===== src/rtl/usb_tx_framer.sv =====
// usb_tx_framer: buffers payload words and serialises one framed packet over FT245 write cycles
module usb_tx_framer #(
    parameter int WR_END_CYCLE_TIME         = 25,
    parameter int WR_STROBE_START_TIME      = 5,
    parameter int WR_STROBE_STOP_TIME       = 15,
    parameter int WR_ZZZ_START_TIME         = 2,
    parameter int WR_ZZZ_STOP_TIME          = 22,
    parameter int HEADER_KEY_SYMBOL         = 85,
    parameter int HEADER_KEY_SYMBOL_NUMBER  = 12,
    parameter int TRAILER_KEY_SYMBOL        = 170,
    parameter int TRAILER_KEY_SYMBOL_NUMBER = 8,
    parameter int FIFO_DEPTH                = 16
) (
    input  logic        clk,
    input  logic        clrn,
    input  logic        FT_TXEn,
    output logic        FT_WR,
    output logic [7:0]  FT_DATA_Out,
    output logic        FT_DATA_OE,
    input  logic [15:0] word_in,
    input  logic        word_valid,
    output logic        word_ready,
    input  logic [15:0] service,
    input  logic        send,
    output logic        busy,
    output logic        done,
    output logic        overflow
);
    localparam int AW = $clog2(FIFO_DEPTH);
    localparam int CW = $clog2(WR_END_CYCLE_TIME + 1);
    localparam logic [CW-1:0] C_END = CW'(WR_END_CYCLE_TIME);
    localparam logic [CW-1:0] C_WS  = CW'(WR_STROBE_START_TIME);
    localparam logic [CW-1:0] C_WE  = CW'(WR_STROBE_STOP_TIME);
    localparam logic [CW-1:0] C_ZS  = CW'(WR_ZZZ_START_TIME);
    localparam logic [CW-1:0] C_ZE  = CW'(WR_ZZZ_STOP_TIME);
    localparam logic [7:0]    H_LAST = 8'(HEADER_KEY_SYMBOL_NUMBER - 1);
    localparam logic [7:0]    T_LAST = 8'(TRAILER_KEY_SYMBOL_NUMBER - 1);

    typedef enum logic [2:0] {IDLE, HEADER, LENGTH, SERVICE, PAYLOAD, TRAILER} state_t;

    state_t         state, state_n;
    logic [15:0]    mem [FIFO_DEPTH];
    logic [AW-1:0]  wp, rp;
    logic [AW:0]    occ;
    logic [15:0]    svc_r, len_r, word_r;
    logic [7:0]     bcnt, byte_v;
    logic [1:0]     txe_s, arm;
    logic [CW-1:0]  cnt;
    logic           act, full, wr_en, send_ok, cyc_end, last, pop, go;

    assign busy       = state != IDLE;
    assign full       = occ == (AW+1)'(FIFO_DEPTH);
    assign word_ready = ~busy & ~full;
    assign wr_en      = word_valid & word_ready;
    assign send_ok    = send & ~busy;
    assign cyc_end    = act & (cnt == C_END);
    assign pop        = cyc_end & (state == PAYLOAD) & bcnt[0];
    assign word_r     = mem[rp];
    // a new byte may follow the previous one on the very next clock, but never past the final trailer byte
    assign go         = arm[1] & ~txe_s[1] & busy & ~(cyc_end & last & (state == TRAILER)) & (~act | cyc_end);
    assign FT_WR      = act & (cnt >= C_WS) & (cnt < C_WE);
    assign FT_DATA_OE = act & (cnt >= C_ZS) & (cnt < C_ZE);

    // packet sequencing: next state, last-byte flag of each field and the byte to send
    always_comb begin
        state_n = state;
        last    = 1'b0;
        byte_v  = 8'h00;
        case (state)
            IDLE:    state_n = send_ok ? HEADER : IDLE;
            HEADER: begin
                last   = bcnt == H_LAST;
                byte_v = 8'(HEADER_KEY_SYMBOL);
                if (cyc_end & last) state_n = LENGTH;
            end
            LENGTH: begin
                last   = bcnt[0];
                byte_v = bcnt[0] ? len_r[7:0] : len_r[15:8];
                if (cyc_end & last) state_n = SERVICE;
            end
            SERVICE: begin
                last   = bcnt[0];
                byte_v = bcnt[0] ? svc_r[7:0] : svc_r[15:8];
                if (cyc_end & last) state_n = (occ == '0) ? TRAILER : PAYLOAD;
            end
            PAYLOAD: begin
                last   = bcnt[0] & (occ == (AW+1)'(1));
                byte_v = bcnt[0] ? word_r[7:0] : word_r[15:8];
                if (cyc_end & last) state_n = TRAILER;
            end
            TRAILER: begin
                last   = bcnt == T_LAST;
                byte_v = 8'(TRAILER_KEY_SYMBOL);
                if (cyc_end & last) state_n = IDLE;
            end
            default: state_n = IDLE;
        endcase
    end

    // state, field byte counter, latched packet fields and status flags
    always_ff @(posedge clk or negedge clrn) begin
        if (!clrn) begin
            state    <= IDLE;
            bcnt     <= '0;
            svc_r    <= '0;
            len_r    <= '0;
            overflow <= 1'b0;
            done     <= 1'b0;
            arm      <= '0;
        end else begin
            state    <= state_n;
            bcnt     <= (cyc_end & last) ? '0 : cyc_end ? bcnt + 8'd1 : bcnt;
            overflow <= send_ok ? 1'b0 : overflow | (word_valid & full & ~busy);
            done     <= cyc_end & last & (state == TRAILER);
            arm      <= busy ? {arm[0], 1'b1} : 2'b00;
            if (send_ok) begin
                svc_r <= service;
                len_r <= 16'(4 + TRAILER_KEY_SYMBOL_NUMBER) + 16'({occ, 1'b0}) + 16'({wr_en, 1'b0});
            end
        end
    end

    // payload FIFO pointers and occupancy; a clear empties the FIFO
    always_ff @(posedge clk or negedge clrn) begin
        if (!clrn) begin
            wp  <= '0;
            rp  <= '0;
            occ <= '0;
        end else begin
            if (wr_en) wp <= wp + AW'(1);
            if (pop) rp <= rp + AW'(1);
            if (wr_en & ~pop) occ <= occ + (AW+1)'(1);
            else if (pop & ~wr_en) occ <= occ - (AW+1)'(1);
        end
    end

    // payload storage
    always_ff @(posedge clk) begin
        if (wr_en) mem[wp] <= word_in;
    end

    // TXEn synchroniser and the timed byte write cycle
    always_ff @(posedge clk or negedge clrn) begin
        if (!clrn) begin
            txe_s       <= 2'b11;
            act         <= 1'b0;
            cnt         <= '0;
            FT_DATA_Out <= 8'h00;
        end else begin
            txe_s <= {txe_s[0], FT_TXEn};
            if (go) begin
                act <= 1'b1;
                cnt <= '0;
            end else if (cyc_end) begin
                act <= 1'b0;
            end else if (act) begin
                cnt <= cnt + CW'(1);
            end
            if (act & (cnt == '0)) FT_DATA_Out <= byte_v;
        end
    end
endmodule


===== config.mk =====
export PLATFORM = asap7
export DESIGN_NAME = usb_tx_framer
export DESIGN_NICKNAME = d
export VERILOG_FILES = /design/src/rtl/usb_tx_framer.sv
export SDC_FILE = /design/constraint.sdc
export NUM_CORES = 1
export LEC_CHECK = 0
export BUFFER_PORTS_ARGS = -buffer_cell BUFx2_ASAP7_75t_R
export CAP_MARGIN = 15
export CORE_ASPECT_RATIO = 1.1
export CORE_MARGIN = 2
export CORE_UTILIZATION = 40
export CORNER = TC
export CTS_CLUSTER_SIZE = 16
export DETAILED_ROUTE_END_ITERATION = 16
export MAX_ROUTING_LAYER = M5
export RECOVER_POWER = 25
export SLEW_MARGIN = 20
export SYNTH_ARGS = -nofsm -noshare
export SYNTH_HDL_FRONTEND = slang
export SYNTH_SLANG_ARGS = --single-unit
export TNS_END_PERCENT = 5

===== constraint.sdc =====
# times in ps, capacitances in fF
create_clock -name clk -period 370 [get_ports clk]
set_input_delay 37 -clock clk [delete_from_list [all_inputs] [get_ports clk]]
set_output_delay 37 -clock clk [all_outputs]
set_load 5 [all_outputs]

==> results of run 1 <==
==> per-stage QoR <==
step                total power, mW  setup TNS (ps)  cell area, µm²
detailed placement             3.82               0             234
floorplan                      3.59               0             230
finish                         4.66           -3.87             248
global route                   4.82               0             248
CTS                            4.67               0             248
global placement               3.80               0             234
==> timing repair <==
| item | in CTS | in global routing |
|---|---|---|
| setup buffers | 0 | 1 |
| setup endpoints to repair | 0 | 1 |
| endpoints found under the hold margin | 249 | 0 |
| resized for setup | 0 | 1 |
| hold buffers | 75 | 0 |
==> final cells by class <==
cell class | instances | area (µm²)
flip-flops and latches | 322 | 99.7
clock inverters | 1 | 0.379
well taps | 182 | 5.31
repair buffers | 186 | 15.2
inverters | 154 | 6.79
multi-input cells | 1128 | 110
tie cells | 66 | 2.89
clock buffers | 32 | 8.09
fillers | 2776 | 308
==> routing by layer <==
metal	GRT usage, %	wire [µm]	vias to the layer above
M1	-	-	6040
M2	19.1	2170	8762
M3	16.5	2540	670
M4	1.19	344	87
M5	1.35	114	0
M6	-	0	0
M7	-	0	-
==> layout by cell type (no fill, tap or decap), types with 7 or more instances in the layout <==
| master | n |
|---|---|
| DFFHQNx1 | 256 |
| NAND2x1 | 220 |
| AO21x1 | 211 |
| INVx1 | 152 |
| OA21x2 | 146 |
| NOR2x1 | 142 |
| BUFx2 | 137 |
| OA211x2 | 118 |
| DFFASRHQNx1 | 66 |
| TIEHIx1 | 66 |
| AND3x1 | 60 |
| BUFx3 | 45 |
| AND2x2 | 33 |
| OR3x1 | 27 |
| AO21x2 | 26 |
| OR2x2 | 25 |
| OR4x1 | 25 |
| BUFx16f | 22 |
| OAI21x1 | 20 |
| XNOR2x2 | 14 |
| OR5x1 | 12 |
| AND4x1 | 10 |
| BUFx6f | 8 |
| OAI22x1 | 7 |
==> power by group <==
group | internal (mW) | leakage [nW] | switching (mW)
Sequential | 1.83 | 67.8 | 0.314
Clock | 0.455 | 12.7 | 0.375
Combinational | 0.942 | 143 | 0.746
Total | 3.23 | 223 | 1.44
==> flip-flops by register name, summed over array words and instances (netlist names) <==
signal and cells:
bcnt 8, txe_s 2, cnt 5, wp 4, occ 5, overflow 1, act 1, done 1
mem 256, len_r 6, svc_r 16, rp 4, arm 2, state 3, FT_DATA_Out 8
==> logic make-up (layout without fill, tap and decap cells) <==
| group | count (synthesis) | after routing |
|---|---|---|
| simple gates | 566 | 566 |
| compound gates | 543 | 543 |
| buf+inv | 285 | 373 |
| other cells | 1 | 66 |
| xor+xnor | 19 | 19 |
| flops | 322 | 322 |
==> critical path: cells and delay by family, from the launching register on <==
kind                   cells  cell delay (ps)
and+or+nand+nor            3               94
AOI/OAI and AO/OA          3               83
DFF                        1               72
buffers and inverters      2               64
==> worst min path at each step <==
stage / from / end / slack, ps / depth (start not counted)
3_5_place_dp: FT_TXEn / txe_s[0] / 43 / 1
2_1_floorplan: clrn / txe_s[0] / 10 / 0
6_report: word_valid / overflow / 7 / 4
4_1_cts: word_valid / overflow / 2 / 4
5_1_grt: word_valid / overflow / 2 / 4
3_3_place_gp: FT_TXEn / txe_s[0] / 43 / 1
==> results by group, run 1 <==
Run status
  – Status: complete, but fails checks
  – Failing checks: negative setup slack

Floorplanning
  – Die width: 26.7 µm
  – Initial Util: 40.8%
  – Die area: 774 µm²
  – # rows: 91
  – Chip height: 29.0 µm
  – Core area: 556 µm²
  – I/O Pins: 51

Placed design
  – Pre-CTS WS: 17.8 ps
  – Final GP Congestion: 0.629
  – Post-DP HPWL: 3460 µm
  – Port Buffers: 50
  – Cell total after placement: 1962

Clock tree
  – Clock Tree Buf Depth: 3
  – CTS clk-pin slew, worst paths: 15 ps
  – CTS Root Cell: BUFx8
  – Htree depth: 1
  – CTS tree: done
  – Worst skew pair latency: 95 ps
  – Clock sink count: 322
  – TritonCTS Buffers: 24

STA
  – Slew @ Worst Pin: 210 ps
  – Clock skew: 8.95 ps
  – RSZ-0062 raised after global routing: no
  – Fin crit period: 374 ps
  – Max Clk Rate: 2670 MHz
  – Max-slew violation count: 0
  – Final Hold Fails: 0
  – Final WS setup: -3.84 ps
  – Max transition margin: 34.3%
  – Final setup viols: 2
  – Final hold slack: 7.16 ps
  – Final period util: 101%

Final layout
  – Share of post-route cells with drive strength above 1: 31.9%
  – Non-filler cells in the finished layout: 2071
  – Post-layout util: 44.6%
  – Layout Nets: 1919
  – Syn-to-layout area delta: 9.35%
  – Antenna Diode Count: 0

Critical path
  – Critical path arrival: 444 ps
  – Slowest-stage cell, CP: DFFASRHQNx1
  – Slowest stage delay, CP: 72 ps
  – Critical path, cell by cell: BUFx6f -> BUFx10 -> NAND2x1 -> OA211x2 -> OA21x2 -> OR5x1 -> AND4x1 -> OA21x2
  – RR Startpoint: rp[1]
  – Worst Path Max Fanout: 66
  – Crit path kind: flip-flop to flip-flop
  – Flop-to-flop setup slack: -4 ps
  – Worst setup SP type: flip-flop
  – Crit path from: rp[1]
  – Most used cell, CP: OA21x2
  – Worst EP required: 440 ps
  – Worst setup endpoint: FT_DATA_Out[5]
  – FF-to-FF End: FT_DATA_Out[5]
  – R2R cell count: 8
  – CP endpoint kind: flip-flop

Synth
  – Register area share after synthesis: 44.0%
  – Area share of the largest cell type after synthesis: 32.9%
  – Count leader, synth: DFFHQNx1
  – Yosys warning count: 1
  – Area of the mapped netlist: 227 µm²
  – Unique masters post-synth: 46
  – Post-synth ARST share: 20.5%
  – Area share of fa/ha/maj cells after synthesis: 0%
  – Main flop type after synthesis: DFFHQNx1
  – Yosys top cell by area: DFFHQNx1
  – Simple-Gate Fraction of Synth Area: 22.6%
  – Synth area leaders: DFFHQNx1, DFFASRHQNx1, NAND2x1
  – Synth cell count leaders: DFFHQNx1, NAND2x1, AO21x1, INVx1, OA21x2
  – Yosys reg bits: 322
  – XOR/XNOR Fraction of Synth Area: 1.35%
  – Syn Area/Cell: 0.131 µm²
  – Main combinational cell family by area after synthesis: compound AO/OA/AOI/OAI gates
  – Compound-Gate Fraction of Synth Area: 24.5%
  – Post-Syn Instances: 1736

Power and ir drop
  – Static Leak: 223 nW
  – Maximum VDD drop: 4930 µV
  – Pwr dens: 18800 mW/mm²

Drt
  – Drt wl/cell: 2.50 µm
  – Remaining DRCs: 0
  – Vias/cell: 7.51
  – DRT iter0 DRCs: 271
  – Detailed Route WL: 5170 µm
  – Antenna-violating nets left: 0
  – TritonRoute pass-1 iters: 4
  – Vias post-DR: 15559

GRT
  – First-pass GRT wire length: 7850 µm
  – Total GRT Usage: 10.3%
  – GR Overflow Total: 0
  – Largest net degree at the start of global routing: 67
  – Vias in the first global route: 13894

Run
  – Max_cap viols: 0

Hold path
  – Worst min-delay path category: input port to flip-flop
(Power assumes the default switching activity.)
==> run 2, diff against run 1 <==
- CORE_ASPECT_RATIO: 1.1 -> not set
==> run 2 against run 1 <==
The run now ends clean; non-clock buffer count up 6; sequential cell count is the same; combinational power barely moved; sequential power hardly changed; total power up 0.11%; critical endpoint is now mem[8][12].
==> results by group, run 2 (synthesis gave the netlist of run 1 again) <==
Floorplanning
  – Die area: 773 µm² (about the same)
  – Die width: 27.8 µm (+4.1%)
  – I/O Pins: 51 (unchanged)
  – Initial Util: 40.7% (-0.068 points)
  – Chip height: 27.8 µm (-4.0%)
  – Core area: 557 µm² (+0.17%)
  – # rows: 87 (-4.4%)

Critical path
  – Worst Path Max Fanout: 32 (-52%)
  – Crit path kind: flip-flop to flip-flop
  – CP endpoint kind: flip-flop
  – Worst setup SP type: flip-flop
  – Critical path arrival: 446 ps (+2 ps)
  – Worst EP required: 454 ps (+14 ps)

Drt
  – Remaining DRCs: 0 (unchanged)
  – Drt wl/cell: 2.47 µm (-0.98%)
  – DRT iter0 DRCs: 369 (+36%)
  – TritonRoute pass-1 iters: 4 (unchanged)
  – Antenna-violating nets left: 0 (unchanged)
  – Detailed Route WL: 5120 µm (-1.0%)
  – Vias/cell: 7.53 (+0.22%)
  – Vias post-DR: 15586 (+0.17%)

STA
  – Slew @ Worst Pin: 219 ps (+8.45 ps)
  – Final Hold Fails: 0 (unchanged)
  – Final period util: 97.9% (-3.1 points)
  – Setup_tns: 0 ps (+3.87 ps)
  – Clock skew: 11.5 ps (+2.56 ps)
  – Max Clk Rate: 2760 MHz (+3.2%)
  – RSZ-0062 raised after global routing: no
  – Max-slew violation count: 0 (unchanged)
  – Max transition margin: 31.6% (-2.6 points)
  – Fin crit period: 362 ps (-11.5 ps)
  – Final setup viols: 0 (-2)

Final layout
  – Share of post-route cells with drive strength above 1: 32.2% (+0.30 points)
  – Non-filler cells in the finished layout: 2070 (-0.048%)
  – Top Registers: mem (256), svc_r (16)
  – Commonest non-fill, non-tap cell in the layout: DFFHQNx1
  – Antenna Diode Count: 0 (unchanged)
  – Most frequent cells in the layout: DFFHQNx1, NAND2x1, AO21x1
  – FILL cells: 2718 (-2.1%)
  – Syn-to-layout area delta: 9.86%
  – Layout Nets: 1925 (+0.31%)
  – Largest register FFs: 256 (unchanged)
  – Largest register by flop count: mem

GRT
  – Largest net degree at the start of global routing: 54 (-19%)
  – GR Overflow Total: 0 (unchanged)
  – Vias in the first global route: 13700 (-1.4%)
  – First-pass GRT wire length: 7710 µm (-1.8%)
  – Total GRT Usage: 10.1% (-0.20 points)

Placed design
  – Cell total after placement: 1958 (-0.20%)
  – Final GP Congestion: 0.596 (-5.2%)
  – Post-DP HPWL: 3380 µm (-2.1%)
  – Port Buffers: 50 (unchanged)

Clock tree
  – Htree depth: 1 (unchanged)
  – Clock sink count: 322 (unchanged)
  – Clock Tree Buf Depth: 3 (unchanged)
  – CTS Root Cell: BUFx8
  – CTS clk-pin slew, worst paths: 16 ps (about the same)
  – CTS tree: done
  – TritonCTS Buffers: 24 (unchanged)
  – Worst skew pair latency: 97 ps (about the same)

Power and ir drop
  – Static Leak: 227 nW (+1.8%)
  – Maximum VDD drop: 5430 µV (+10%)
  – Pwr dens: 18700 mW/mm² (-0.34%)
  – Pwr Total: 4.67 mW (+0.11%)

Run
  – Max_cap viols: 0 (unchanged)

Hold path
  – Worst min-delay path category: input port to flip-flop

Run status
  – Status: finished clean
-- run 2: cell types whose count changed in the layout (fill, tap and decap cells not counted), sizes merged --
cell,previous run,this run
BUF,218,225
-- run 2: per-stage QoR --
stage          setup slack (ps)  instance area (µm²)  util (%)  hold slack [ps]
6_report                   7.69                  249      44.7             6.63
5_1_grt                    4.34                  249      44.7             5.17
4_1_cts                    12.5                  249      44.7             4.20
3_5_place_dp              -2.81                  235      42.2             42.9
3_3_place_gp              -3.40                  235      42.2             42.6
2_1_floorplan              16.9                  230         -             10.3
-- run 2: final timing paths --
check | startpoint | to | slack (ps) | cells past startpoint
min in group asynchronous | clrn | cnt[3] | 18 | 5
hold / removal | word_in[0] | mem[6][0] | 7 | 3
hold reg to reg | txe_s[0] | txe_s[1] | 47 | 1
setup / recovery | state[2] | mem[8][12] | 8 | 7
max in group asynchronous | clrn | txe_s[1] | 231 | 5
setup reg to reg | state[2] | mem[8][12] | 8 | 7
-- run 2: timing repair --
action,CTS,global route
setup buffers,0,2
resized for setup,1,0
endpoints found under the hold margin,245,0
setup endpoints to repair,3,1
hold buffers,76,0
-- run 2: layout make-up --
type                    count  area [µm²]  area share (%)
clock inverters             1       0.379           0.152
tie cells                  66        2.89            1.16
clock buffers              33        8.16            3.28
flip-flops and latches    322        99.7            40.0
multi-input cells        1128         110            44.1
well taps                 174        5.07            2.04
repair buffers            192        16.4            6.58
inverters                 154        6.79            2.73
-- run 2: layer usage --
| metal | vias up | global-route usage (%) | routed length [µm] |
|---|---|---|---|
| M7 | - | - | 0 |
| M2 | 8800 | 19.3 | 2190 |
| M5 | 0 | 1.32 | 110 |
| M6 | 0 | - | 0 |
| M3 | 662 | 15.5 | 2440 |
| M1 | 6054 | - | - |
| M4 | 70 | 1.47 | 382 |
-- run 2: power by group --
| part | internal [mW] | leakage [nW] | switching (mW) |
|---|---|---|---|
| Combinational | 0.940 | 147 | 0.743 |
| Sequential | 1.83 | 67.8 | 0.320 |
| Clock | 0.458 | 12.8 | 0.378 |
-- run 2: worst max-delay path: stages, from the launching register on --
cell,delay [ps]
DFFASRHQNx1,59
AND3x1,38
INVx4,17
AOI211x1,39
AND3x2,64
AND3x4,65
NOR2x1,22
AO21x2,28
==> run 3, diff against run 2 <==
- CORE_UTILIZATION: 40 -> 62
- PLACE_DENSITY: not set -> 0.82
==> run 3 against run 2 <==
Sequential power hardly changed; largest power group unchanged; critical endpoint is now mem[7][4]; count of clock-buffer cells in the layout grew 35; via count is 2.9% higher; die area is 31% lower; non-clock buffer count is the same; clock power up 3.5%; highest routed layer unchanged; clock skew fell by 3.9 ps; core utilization is 24 points higher; largest cell class unchanged; maximum frequency is 1.1% lower.
==> results by group, run 3 (synthesis gave the netlist of run 1 again) <==
Final layout
  – Largest register FFs: 256 (unchanged)
  – Antenna Diode Count: 0 (unchanged)
  – Layout Nets: 1940 (+0.78%)
  – FILL cells: 1775 (-35%)
  – Most frequent cells in the layout: DFFHQNx1, NAND2x1, AO21x1
  – Share of post-route cells with drive strength above 1: 33.5% (+1.3 points)
  – Syn-to-layout area delta: 9.71%
  – Commonest non-fill, non-tap cell in the layout: DFFHQNx1
  – Largest register by flop count: mem
  – Post-layout util: 69.1% (+24 points)
  – Top Registers: mem (256), svc_r (16)

Critical path
  – Slowest stage delay, CP: 71 ps (+6 ps)
  – Critical path arrival: 450 ps (+4 ps)
  – Worst Path Buf+Inv: 0 (-1)
  – Levels on crit path: 5 (-2)
  – R2R cell count: 5 (-2)
  – CP endpoint kind: flip-flop
  – RR Startpoint: occ[3]
  – Worst Path Max Fanout: 25 (-22%)
  – Worst EP required: 454 ps (about the same)
  – Flop-to-flop setup slack: 4 ps (-4 ps)
  – Slowest-stage cell, CP: NAND2x2
  – Crit path from: occ[3]
  – Crit path kind: flip-flop to flip-flop
  – Critical path's top delay family: simple AND/OR/NAND/NOR gates
  – Critical path, cell by cell: AND4x2 -> AOI211x1 -> AND3x4 -> NAND2x2 -> OA21x2
  – Worst setup SP type: flip-flop

Placed design
  – Final GP Congestion: 0.646 (+8.3%)
  – Post-DP HPWL: 3160 µm (-6.7%)
  – Port Buffers: 50 (unchanged)

GRT
  – First-pass GRT wire length: 7550 µm (-2.1%)
  – Total GRT Usage: 14.0% (+3.9 points)
  – GR Overflow Total: 0 (unchanged)
  – Vias in the first global route: 14566 (+6.3%)
  – Largest net degree at the start of global routing: 58 (+7.4%)

Clock tree
  – CTS tree: done
  – Htree depth: 2 (+1)
  – Worst skew pair latency: 100 ps (+4 ps)
  – Clock Tree Buf Depth: 3 (unchanged)
  – Clock sink count: 322 (unchanged)
  – CTS clk-pin slew, worst paths: 15 ps (about the same)
  – TritonCTS Buffers: 39 (+63%)
  – CTS Root Cell: BUFx4

Power and ir drop
  – Maximum VDD drop: 5310 µV (-2.2%)
  – NetSw: 1.44 mW (about the same)
  – Pwr Total: 4.71 mW (+0.76%)
  – Static Leak: 224 nW (-1.6%)
  – Switching Share: 30.6% (-0.26 points)
  – Logic pwr share: 35.8% (-0.2 points)
  – Clock share of power: 18.4% (+0.5 points)
  – Internal: 3.27 mW (+1.1%)
  – Sequential power share: 45.8% (-0.3 points)
  – Pwr dens: 18900 mW/mm² (+0.90%)

Drt
  – Routed wl M3: 2340 µm (-3.9%)
  – Antenna-violating nets left: 0 (unchanged)
  – Remaining DRCs: 0 (unchanged)
  – M4 Routed Length: 565 µm (+48%)
  – Detailed Route WL: 4830 µm (-5.6%)
  – Vias post-DR: 16042 (+2.9%)
  – DRT iter0 DRCs: 440 (+19%)
  – TritonRoute pass-1 iters: 4 (unchanged)
  – Vias/cell: 7.75 (+2.9%)
  – Drt wl/cell: 2.33 µm (-5.6%)
  – DRT M2 WL: 1770 µm (-19%)

Floorplanning
  – Initial Util: 62.9% (+22 points)
  – Die area: 535 µm² (-31%)
  – I/O Pins: 51 (unchanged)
  – Chip height: 23.1 µm (-17%)
  – Die width: 23.1 µm (-17%)
  – Core area: 360 µm² (-35%)
  – # rows: 70 (-20%)

Hold path
  – Worst min-delay path category: input port to flip-flop
  – Hold Crit Start: word_in[15]
  – Hold-critical path depth: 3 (unchanged)

STA
  – Clock skew: 7.63 ps (-3.88 ps)
  – RSZ-0062 raised after global routing: yes
  – Final Hold Fails: 0 (unchanged)
  – Max transition margin: 51.1% (+19 points)
  – Final setup viols: 0 (unchanged)
  – Slew @ Worst Pin: 156 ps (-62.3 ps)
  – Fin crit period: 366 ps (+3.96 ps)
  – Max-slew violation count: 0 (unchanged)
  – Max Clk Rate: 2730 MHz (-1.1%)
  – Final period util: 99.0% (+1.1 points)

Run
  – Max_cap viols: 0 (unchanged)

Run status
  – Status: finished clean
[run 3: area by class of cell]
type | instances | area, µm² | area share, %
Timing Repair Buffer | 192 | 15.4 | 6.19
Inverter | 154 | 6.79 | 2.73
Multi-Input combinational cell | 1128 | 110 | 44.2
Clock buffer | 68 | 10.0 | 4.03
Tie cell | 66 | 2.89 | 1.16
Sequential cell | 322 | 99.7 | 40.1
Tap cell | 140 | 4.08 | 1.64
[run 3: power by group through the flow]
stage / Combinational [mW] / Clock, mW / Sequential, mW
floorplan: 1.44 / 0 / 2.15
global placement: 1.60 / 0 / 2.18
detailed placement: 1.62 / 0 / 2.18
CTS: 1.67 / 0.866 / 2.15
global route: 1.76 / 0.900 / 2.18
finish: 1.69 / 0.865 / 2.16
[run 3: worst paths after layout]
path,end
max,mem[7][4]
min,mem[6][15]
max reg2reg,mem[7][4]
min reg2reg,txe_s[1]
max in group asynchronous,FT_DATA_Out[7]
min in group asynchronous,txe_s[0]
[run 3: stage by stage]
step	std cells	TNS, ps	hold slack [ps]	cell area (µm²)	worst slack (ps)
after floorplan	1801	0	10.3	230	16.9
after global placement	1916	0	45.3	232	12.1
after detailed placement	1916	0	44.9	232	6.93
after CTS	2062	0	0.411	248	7.15
after global routing	2070	-20.5	0.473	249	-3.13
final	2070	0	6.20	249	3.73
[run 3: tightest hold or removal path, stage by stage]
cell    delay (ps)
BUFx2           15
BUFx2           34
OA21x2          32
[run 3: what timing repair did]
action / 4_1_cts / 5_1_grt
hold endpoints to repair: 307 / 28
endpoints found under the setup margin: 0 / 27
setup buffers: 0 / 0
resized for setup: 0 / 4
hold buffers: 78 / 8
[run 3: per-layer routing]
layer	vias to the layer above	global-route usage [%]	part of all wire, %
M2	8741	25.9	37
M5	0	2.49	3.0
M3	1082	21.8	48
M1	6103	-	-
M4	116	2.14	12
M7	-	-	0
M6	0	-	0
